### config.mk
export PLATFORM = ihp-sg13g2
export DESIGN_NAME = imem_bridge_flat
export DESIGN_NICKNAME = d
export VERILOG_FILES = /design/src/rtl/imem_bridge_if.sv /design/src/rtl/imem_bridge.sv /design/src/flat_wrapper.sv
export SDC_FILE = /design/constraint.sdc
export NUM_CORES = 1
export LEC_CHECK = 0
export CAP_MARGIN = 20
export CORE_MARGIN = 35
export CORE_UTILIZATION = 28
export CTS_BUF_LIST = sg13g2_buf_2
export DETAILED_ROUTE_END_ITERATION = 6
export DONT_BUFFER_PORTS = 1
export GPL_ROUTABILITY_DRIVEN = 0
export PLACE_DENSITY = 0.47
export SLEW_MARGIN = 30
export SYNTH_ARGS = -nofsm -noshare
export SYNTH_HDL_FRONTEND = slang
export SYNTH_SLANG_ARGS = --single-unit
### constraint.sdc
create_clock -name cpu_clk -period 3.41 [get_ports cpu_clk]
set_input_delay 0.5115 -clock cpu_clk [delete_from_list [all_inputs] [get_ports cpu_clk]]
set_output_delay 0.5115 -clock cpu_clk [all_outputs]
set_load 0.01 [all_outputs]
### src/rtl/imem_bridge_if.sv
// Fetch-side and memory-side signals of the instruction-memory bridge.
// The bridge uses the slave view; fetch plus the memory model use master.
interface imem_bridge_if;
  logic        ins_req;
  logic [29:0] addr;
  logic        ins_res;
  logic [31:0] data;
  logic        busy;
  logic [30:0] mem_addr;
  logic        mem_rd;
  logic [15:0] mem_rdata;
  logic        mem_ready;

  modport slave (
    input  ins_req, addr, mem_rdata, mem_ready,
    output ins_res, data, busy, mem_addr, mem_rd
  );

  modport master (
    output ins_req, addr, mem_rdata, mem_ready,
    input  ins_res, data, busy, mem_addr, mem_rd
  );
endinterface

### src/rtl/imem_bridge.sv
// Instruction-memory bridge: turns one 32-bit word fetch into two 16-bit
// reads (low halfword, then high halfword) on the instruction memory bus,
// each held for WAIT_CYCLES cycles and qualified by mem_ready.
module imem_bridge #(
  parameter int unsigned WAIT_CYCLES = 2  // legal range 1..15
) (
  input  logic          cpu_clk,
  input  logic          cpu_rst,
  imem_bridge_if.slave  bus
);

  typedef enum logic [1:0] {
    IDLE  = 2'd0,
    RD_LO = 2'd1,
    RD_HI = 2'd2,
    RESP  = 2'd3
  } state_t;

  localparam logic [3:0] LAST = 4'(WAIT_CYCLES - 1);

  state_t      state_q, state_d;
  logic [3:0]  cnt_q;
  logic [29:0] addr_q;
  logic [15:0] low_q;
  logic [31:0] data_q;

  logic reading;
  logic term;
  logic capture;

  // A halfword is taken only once the minimum hold time has elapsed and
  // memory says the data is valid.
  assign reading = (state_q == RD_LO) || (state_q == RD_HI);
  assign term    = (cnt_q == LAST);
  assign capture = reading && term && bus.mem_ready;

  // State register.
  always_ff @(posedge cpu_clk or posedge cpu_rst) begin
    // NOTE: sequential state uses non-blocking assignments so every register
    // samples pre-edge values regardless of statement order.
    if (cpu_rst) state_q <= IDLE;
    else         state_q <= state_d;
  end

  // Next-state logic.
  always_comb begin
    // NOTE: default first, so no path through this block leaves state_d
    // unassigned and infers a latch.
    state_d = state_q;
    unique case (state_q)
      IDLE:    if (bus.ins_req) state_d = RD_LO;
      RD_LO:   if (capture)     state_d = RD_HI;
      RD_HI:   if (capture)     state_d = RESP;
      RESP:                     state_d = IDLE;
      default:                  state_d = IDLE;
    endcase
  end

  // Wait-state counter: zero outside the read states, counts up and
  // saturates at the terminal value, restarts for the next halfword.
  always_ff @(posedge cpu_clk or posedge cpu_rst) begin
    if (cpu_rst) begin
      cnt_q <= '0;
    end else if (!reading) begin
      cnt_q <= '0;
    end else if (term) begin
      if (bus.mem_ready) cnt_q <= '0;
    end else begin
      cnt_q <= cnt_q + 4'd1;
    end
  end

  // Address latch: fetch may move addr once accepted, so the bridge works
  // from its own copy for the whole transaction.
  always_ff @(posedge cpu_clk or posedge cpu_rst) begin
    if (cpu_rst)                         addr_q <= '0;
    else if (state_q == IDLE && bus.ins_req) addr_q <= bus.addr;
  end

  // Halfword capture: low half parked until the high half arrives, then the
  // whole word is loaded at once so data never shows a half-updated value.
  always_ff @(posedge cpu_clk or posedge cpu_rst) begin
    if (cpu_rst) begin
      low_q  <= '0;
      data_q <= '0;
    end else if (capture) begin
      if (state_q == RD_LO) low_q  <= bus.mem_rdata;
      else                  data_q <= {bus.mem_rdata, low_q};
    end
  end

  // Outputs decode from state only, so an asynchronous reset clears the
  // strobes immediately. mem_rd stays high across RD_LO -> RD_HI; only the
  // halfword select bit of mem_addr changes.
  assign bus.busy     = (state_q != IDLE);
  assign bus.ins_res  = (state_q == RESP);
  assign bus.mem_rd   = reading;
  assign bus.mem_addr = {addr_q, (state_q == RD_HI)};
  assign bus.data     = data_q;

endmodule

### src/flat_wrapper.sv
// flat-port wrapper written by rule: the top's interface ports become plain ports
module imem_bridge_flat 
#(
  parameter int unsigned WAIT_CYCLES = 2                      
)
  (cpu_clk, cpu_rst, bus_ins_req, bus_addr, bus_mem_rdata, bus_mem_ready, bus_ins_res, bus_data, bus_busy, bus_mem_addr, bus_mem_rd);
  imem_bridge_if bus_i ();
  input  logic cpu_clk;
  input  logic cpu_rst;
  input wire logic [$bits(bus_i.ins_req)-1:0] bus_ins_req;
  input wire logic [$bits(bus_i.addr)-1:0] bus_addr;
  input wire logic [$bits(bus_i.mem_rdata)-1:0] bus_mem_rdata;
  input wire logic [$bits(bus_i.mem_ready)-1:0] bus_mem_ready;
  output wire logic [$bits(bus_i.ins_res)-1:0] bus_ins_res;
  output wire logic [$bits(bus_i.data)-1:0] bus_data;
  output wire logic [$bits(bus_i.busy)-1:0] bus_busy;
  output wire logic [$bits(bus_i.mem_addr)-1:0] bus_mem_addr;
  output wire logic [$bits(bus_i.mem_rd)-1:0] bus_mem_rd;
  assign bus_i.ins_req = bus_ins_req;
  assign bus_i.addr = bus_addr;
  assign bus_i.mem_rdata = bus_mem_rdata;
  assign bus_i.mem_ready = bus_mem_ready;
  assign bus_ins_res = bus_i.ins_res;
  assign bus_data = bus_i.data;
  assign bus_busy = bus_i.busy;
  assign bus_mem_addr = bus_i.mem_addr;
  assign bus_mem_rd = bus_i.mem_rd;
  imem_bridge #(.WAIT_CYCLES(WAIT_CYCLES)) u_core (.cpu_clk(cpu_clk), .cpu_rst(cpu_rst), .bus(bus_i));
endmodule
**Yosys cells after proc, flatten, opt, wreduce, memory -nomap -nowiden**

Index checks and enable logic that the tools add are counted.

- Flip-flop bits (word level): 84
- Word-level logic and storage cells: 31
- Input port bits: 50

- Eq/ne operators: 8
- Multiplexer cells: 7
- Reductions and logical operators: 9
- Add/subtract/negate cells: 1
- Bitwise operators: 1

Operators by type and width:

| cell | number |
|---|---|
| two-way mux 4 bit | 3 |
| one-hot mux 2 bit (4 select lines) | 1 |
| two-way mux 2 bit | 3 |
| adder 4 x 1 -> 4 bit, second input constant | 1 |
| equality test 2 bit, second input constant | 2 |
| equality test 4 x 1 -> 1 bit, second input constant | 1 |
| inequality test 2 x 1 -> 1 bit, second input constant | 2 |
| AND reduction 2 bit | 2 |
| logical AND 1 bit | 3 |
| inequality test 3 bit, second input constant | 1 |
| AND reduction 3 bit | 1 |
| equality test 2 x 1 -> 1 bit, second input constant | 1 |
| logical NOT 2 bit | 1 |
| inequality test 2 bit, second input constant | 1 |
| nonzero test 2 bit | 1 |
| logical OR 1 bit | 1 |
| NOT 1 bit | 1 |

**Logic depth before layout (Yosys ltp)**

Gate-level depths: netlist of the first run.

- Depth after elaboration: 6
- Mapped depth: 5

**Least setup slack after synthesis of the first run**

OpenSTA, ideal clock, no wires.

- Path type: input to register
- From: in bus_ins_req
- To: reg u_core.addr_q[0]
- Stages: 4
- Setup slack: 2.273 ns
- Arrival time: 1.015 ns
- Required time: 3.288 ns
- Path through: nand3b_1 > buf_1 > buf_1 > mux2_1

- Cells in the longest elaborated chain, start to end: 1

Ends and longest elaborated chain:

| item | RTL line | RTL |
|---|---|---|
| start: declaration | flat_wrapper.sv:10 | `input wire logic [$bits(bus_i.ins_req)-1:0] bus_ins_req;` |
| logical AND 1 bit | imem_bridge.sv:77 | `else if (state_q == IDLE && bus.ins_req) addr_q <= bus.addr;` |
| end signal: assignment | imem_bridge.sv:77 |  |
| end: declaration | imem_bridge.sv:23 | `logic [29:0] addr_q;` |

No other way between the ends.
A chain may end at the register's enable or synchronous reset.

**Worst setup path in the final report of the first run**

- From: reg u_core.state_q[1]
- To: reg u_core.data_q[21], in the netlist u_core.bus.data[21]

- Cells in the longest elaborated chain, start to end: 5
- Elaborated cells between the ends (all ways): 7
- Those cells by class: eq/ne (2); bitwise (1); reduce/logical (4)

Ends and longest elaborated chain:

| item | RTL line | RTL |
|---|---|---|
| start: declaration | imem_bridge.sv:21 | `state_t state_q, state_d;` |
| start signal: assignment | imem_bridge.sv:42 | `else state_q <= state_d;` |
| equality test 2 bit | n/a |  |
| net bus_mem_addr[0] | flat_wrapper.sv:17 | `output wire logic [$bits(bus_i.mem_addr)-1:0] bus_mem_addr;` |
| logical OR 1 bit | imem_bridge.sv:33 | `assign reading = (state_q == RD_LO) \|\| (state_q == RD_HI);` |
| logical AND 1 bit (2 in a row) | imem_bridge.sv:35 | `assign capture = reading && term && bus.mem_ready;` |
| AND reduction 2 bit (no source line) | n/a |  |
| end signal: assignment | imem_bridge.sv:88 | `else data_q <= {bus.mem_rdata, low_q};` |
| end: declaration | imem_bridge.sv:25 | `logic [31:0] data_q;` |

The timed path passes the listed nets, and every way through them passes these cells.

==> results of run 1 <==
[synthesized netlist by cell type (all sizes together)]
cell,count
and3,1
xor2,2
buf,10
nand2,1
nor2,4
or2,1
a21oi,2
dfrbpq,84
inv,3
nand3,2
a221oi,1
mux2,78
nor2b,3
o21ai,2
nand4,2
nand3b,1
nand2b,2
and2,1
nor3,1
[registers in the layout, indices dropped and copies added (netlist names)]
name and flops:
u_core.addr_q 30, u_core.bus.data 32, u_core.state_q 2, u_core.cnt_q 4
u_core.low_q 16
[per-stage QoR]
stage	cell area [um2]	power (mW)	util, %	setup slack [ns]	cells
2_1_floorplan	5960	2.60	-	1.24	201
5_1_grt	6220	3.23	30.6	1.61	246
3_5_place_dp	6000	2.81	29.5	1.72	217
3_3_place_gp	6000	2.81	29.5	1.70	217
4_1_cts	6220	3.13	30.6	1.71	246
6_report	6220	3.07	30.6	1.78	246
[area by class of cell]
| cell class | count | area share [%] |
|---|---|---|
| multi-input cells | 104 | 27.0 |
| inverters | 3 | 0.263 |
| clock inverters | 12 | 1.05 |
| repair buffers | 26 | 3.04 |
| clock buffers | 17 | 2.48 |
| flip-flops and latches | 84 | 66.2 |
[worst max-delay path, delay by kind of cell, from the launching register on]
family	cells	cell delay (ns)
multiplexers	1	0.18
flip-flops	1	0.25
AND/OR/NAND/NOR	2	0.48
buffers and inverters	3	0.61
[power groups by stage]
| stage | Combinational [mW] | Clock [mW] | Sequential, mW |
|---|---|---|---|
| CTS | 0.466 | 0.348 | 2.32 |
| floorplan | 0.409 | 0 | 2.19 |
| global route | 0.508 | 0.384 | 2.34 |
| detailed placement | 0.469 | 0 | 2.34 |
| global placement | 0.459 | 0 | 2.35 |
| finish | 0.457 | 0.329 | 2.28 |
[cells by family (layout without fill, tap and decap cells)]
group	Yosys count	count (layout)	synth area share, %
simple gates	19	19	3.04
buf+inv	13	58	2.83
mux	78	78	23.7
xor+xnor	2	2	0.487
flops	84	84	69.0
compound gates	5	5	0.852
[per-layer routing]
metal / track usage, % / up-vias
Metal1: - / 850
Metal2: 7.24 / 830
Metal3: 7.19 / 2
Metal4: 0 / 0
Metal5: 0 / -
[final timing paths]
kind / cells after the start / startpoint / to / slack [ns]
setup / recovery: 6 / u_core.state_q[1] / u_core.bus.data[21] / 1.78
setup reg to reg: 6 / u_core.state_q[1] / u_core.bus.data[21] / 1.78
max in group asynchronous: 4 / cpu_rst / u_core.low_q[8] / 2.27
hold / removal: 1 / bus_mem_rdata[7] / u_core.bus.data[23] / 0.30
min in group asynchronous: 1 / cpu_rst / u_core.addr_q[20] / 0.41
hold reg to reg: 1 / u_core.low_q[15] / u_core.bus.data[15] / 0.31
==> results_dict.tcl, run 1 <==
set metrics [dict create \
    outcome "complete, but fails checks" \
    failed_checks "fanout limit" \
    antenna_found_initial 0 \
    path_cells "nor2b_1 -> nand4_1 -> buf_1 -> buf_1 -> buf_1 -> mux2_1" \
    fp.dieW_um 216 \
    drtIter0Drc 74 \
    synth_top_area_share_pct 69.0 \
    grt_max_degree 17 \
    clk_latency_ns 0.33 \
    yosysTopAreaCell "dfrbpq_1" \
    final_cell_mix "dfrbpq_1 (84), mux2_1 (78), buf_1 (26), buf_2 (17), inv_1 (15)" \
    vias 1682 \
    cp_data_arrival_time_ns 1.84 \
    top_layer "Metal4" \
    cts_tree "built" \
    yosys_warnings 1 \
    die-area_mm2 0.0466 \
    pwr-share-comb_pct 14.9 \
    rows 37 \
    grt_usage_pct 3.62 \
    clock_skew_ns 0.0125 \
    cp_common_cell "buf_1" \
    cts_resized 0 \
    fmax_ghz 0.612 \
    ys_seq_area_share_pct 69.0 \
    syn-num-nets 251 \
    rsz0062_at_grt "false" \
    cts_max_level 4 \
    viasPerCell 6.84 \
    finalHoldViolations 0 \
    drc 0 \
    portBuffers 0 \
    cts_sinks 84 \
    internal_power_mw 2.38 \
    syn_to_final_growth_pct 4.29 \
    first_pass_iters 3 \
    die_h_um 216 \
    tap_cells 0 \
    nNetsFinal 286 \
    finalSetupViolCount 0 \
    drive_gt1_share_pct 7.32 \
    synthDistinctLibCells 21 \
    layout_commonest_cell "dfrbpq_1" \
    syn_inst 201 \
    initial_core_util_pct 29.3 \
    syn_avg_cell_area_um2 29.7 \
    relSlewSlack_pct 76.2 \
    critPathKind "reg2reg" \
    synth-seq-cells 84 \
    ctsHoldBuffers 0 \
    irDropWorstVdd_mv 1.75 \
    leakage_nw 918 \
    core_area_mm2 0.0203 \
    place_hpwl_um 10200 \
    p_per_area_mw_per_mm2 494 \
    clkPwrFrac_pct 10.7 \
    hold_class "in2reg" \
    cp.required_ns 3.62 \
    finalCritPeriodShare_pct 47.9 \
    clkTransAtPathRegs_ns 0.08 \
    switchingPower_uw 686 \
    cp_max_fo 8 \
    cts_setup_buffers 0 \
    cp-start-kind "register" \
    numCtsBuffers 17 \
    period_minus_slack_ns 1.63 \
    drv_fanout 1 \
    switching_share_pct 22.3 \
    end_kind "register" \
    drv_cap 0 \
    grt-ovfl-total 0 \
    final_max_slew_viol_count 0 \
    fin_tns_setup_ns 0 \
    cts_buffer_depth 2 \
    antenna_cells 0 \
    routedWlPerCell_um 51.4 \
    finalWirelength_um 12600 \
    ant_nets 0 \
    synth_area_mm2 0.00596 \
    wirelength_metal2_um 5680 \
    wl_metal3_um 6950 \
    cpMaxStageDelayCell "dfrbpq_1" \
    grt_pass1_wl_um 17100 \
    ioPinCount 116 \
    ff_latch_area_mm2 0.00412 \
    wl_metal4_um 9 \
    first_global_vias 1928 \
    p_seq_share_pct 74.4 \
    fin_hold_ws_ns 0.295 \
    n_fill_cell 1285 \
    worstMarginPinSlew_ns 0.596 \
    multiInputGateArea_mm2 0.00168 \
    cts_root_buf "buf_2" \
    slowest_delay_ns 0.25 \
    synth.top_cells.by_area "dfrbpq_1 (69%), mux2_1 (24%), buf_8 (1.6%), buf_1 (0.49%), buf_4 (0.49%)" \
]
Note: power is estimated with default switching activity, not from simulation.
==> inputs of run 2 (changes only) <==
PLACE_DENSITY = 0.49   (was 0.47)
clock period = 1.48 ns   (was 3.41 ns; I/O delays follow)
==> results_dict.tcl, run 2 (synthesis gave the netlist of run 1 again) <==
set metrics [dict create \
    antenna_found_initial 0 \
    end_kind "output pin" \
    drtIter0Drc 34 \
    place_hpwl_um 10400 \
    n_fill_cell 1241 \
    fin_hold_ws_ns 0.0738 \
    relSlewSlack_pct 90.7 \
    core_area_mm2 0.0203 \
    multiInputGateArea_mm2 0.00168 \
    tap_cells 0 \
    critPathKind "reg2out" \
    viasPerCell 6.09 \
    die_h_um 216 \
    p_per_area_mw_per_mm2 1020 \
    cts_sinks 84 \
    cts_root_buf "buf_2" \
    initial_core_util_pct 29.3 \
    first_global_vias 2072 \
    antenna_cells 0 \
    layout_commonest_cell "dfrbpq_1" \
    vias 1821 \
    largest_reg_flops 32 \
    placed_cell_area_mm2 0.00604 \
    clk_latency_ns 0.33 \
    finalSetupViolCount 0 \
    nNetsFinal 339 \
    grt_usage_pct 3.75 \
    grt-ovfl-total 0 \
    period_minus_slack_ns 1.27 \
    worst_slack_ns 0.213 \
    post-place-ws_ns 0.283 \
    finalCritPeriodShare_pct 85.6 \
    cp_max_fo 6 \
    drv_cap 0 \
    rows 37 \
    finalWirelength_um 13200 \
    fp.dieW_um 216 \
    ant_nets 0 \
    rsz0062_at_grt "false" \
    numCtsBuffers 17 \
    leakage_nw 882 \
    grt_max_degree 17 \
    clock_skew_ns 0.00820 \
    final_cell_mix "dfrbpq_1 (84), mux2_1 (78), dlygate4sd3_1 (49), buf_1 (25), buf_2 (22)" \
    failed_checks "fanout limit" \
    cp.required_ns 1.26 \
    r2r-start "u_core.cnt_q[1]" \
    ff_latch_area_mm2 0.00412 \
    finalHoldViolations 0 \
    cts_buffer_depth 2 \
    portBuffers 0 \
    grt_pass1_wl_um 17800 \
    die-area_mm2 0.0466 \
    worstMarginPinSlew_ns 0.233 \
    hold_class "in2async" \
    drive_gt1_share_pct 8.36 \
    drc 0 \
    routedWlPerCell_um 44.1 \
    cp-start-kind "register" \
    fmax_ghz 0.789 \
    outcome "complete, but fails checks" \
    cts_max_level 4 \
    first_pass_iters 3 \
    final_max_slew_viol_count 0 \
    syn_to_final_growth_pct 18.4 \
    cp_data_arrival_time_ns 1.04 \
    irDropWorstVdd_mv 4.09 \
    design_area_mm2 0.00706 \
    drv_fanout 1 \
    cts_tree "built" \
    ioPinCount 116 \
    critPathLaunch "u_core.state_q[1]" \
    clkTransAtPathRegs_ns 0.07 \
    fin_tns_setup_ns 0 \
]
run 2: cell count changes in the layout (fill, tap and decap cells not counted):
cell           change
nor2_2             +1
inv_2              +1
buf_2              +5
dlygate4sd3_1     +49
nor2_1             -1
inv_1              -1
buf_1              -1
run 2: path summary, 6_finish.rpt:
kind	to	slack (ns)	cells after the start
worst min-delay path	u_core.bus.data[23]	0.07	1
max in group asynchronous	u_core.addr_q[13]	0.96	3
worst max-delay path	bus_mem_rd	0.21	4
worst min register to register	u_core.bus.data[6]	0.32	1
min in group cpu_clk	u_core.state_q[0]	0.08	2
worst max register to register	u_core.bus.data[27]	0.28	5
run 2: per-stage QoR:
stage | instances | utilization (%) | power (mW)
2_1_floorplan | 201 | - | 5.99
3_3_place_gp | 221 | 29.7 | 6.46
3_5_place_dp | 221 | 29.7 | 6.47
4_1_cts | 292 | 34.1 | 7.29
5_1_grt | 299 | 34.7 | 7.55
6_report | 299 | 34.7 | 7.17
run 2: final cells by class:
| class | instances | area share [%] |
|---|---|---|
| inverter | 3 | 0.257 |
| sequential | 84 | 58.3 |
| timing repair buffer | 79 | 14.5 |
| clock buffer | 17 | 2.18 |
| clock inverter | 12 | 0.925 |
| multi-input combinational | 104 | 23.8 |
run 2: what timing repair did:
action | CTS | global route
resized for setup | 0 | 1
hold endpoints to repair | 57 | 7
setup buffers | 0 | 0
hold buffers | 42 | 7
setup endpoints to repair | 0 | 1
run 2: critical path, cell delays in order, from the launching register on:
cell and delay, ns:
dfrbpq_1 0.24, nor2b_1 0.14, buf_1 0.15, nor2_2 0.09, inv_1 0.09
run 2: layer usage:
layer	global-route usage (%)	wire (um)	up-vias
Metal1	-	-	962
Metal2	8.91	7120	857
Metal3	6.34	6060	2
Metal5	0	0	-
Metal4	0	1	0
run 2: power breakdown:
part           internal (mW)  switching (mW)  total (mW)
clock                  0.249           0.513       0.763
combinational          0.786           0.365        1.15
sequential              4.53           0.723        5.26
total                   5.57            1.60        7.17
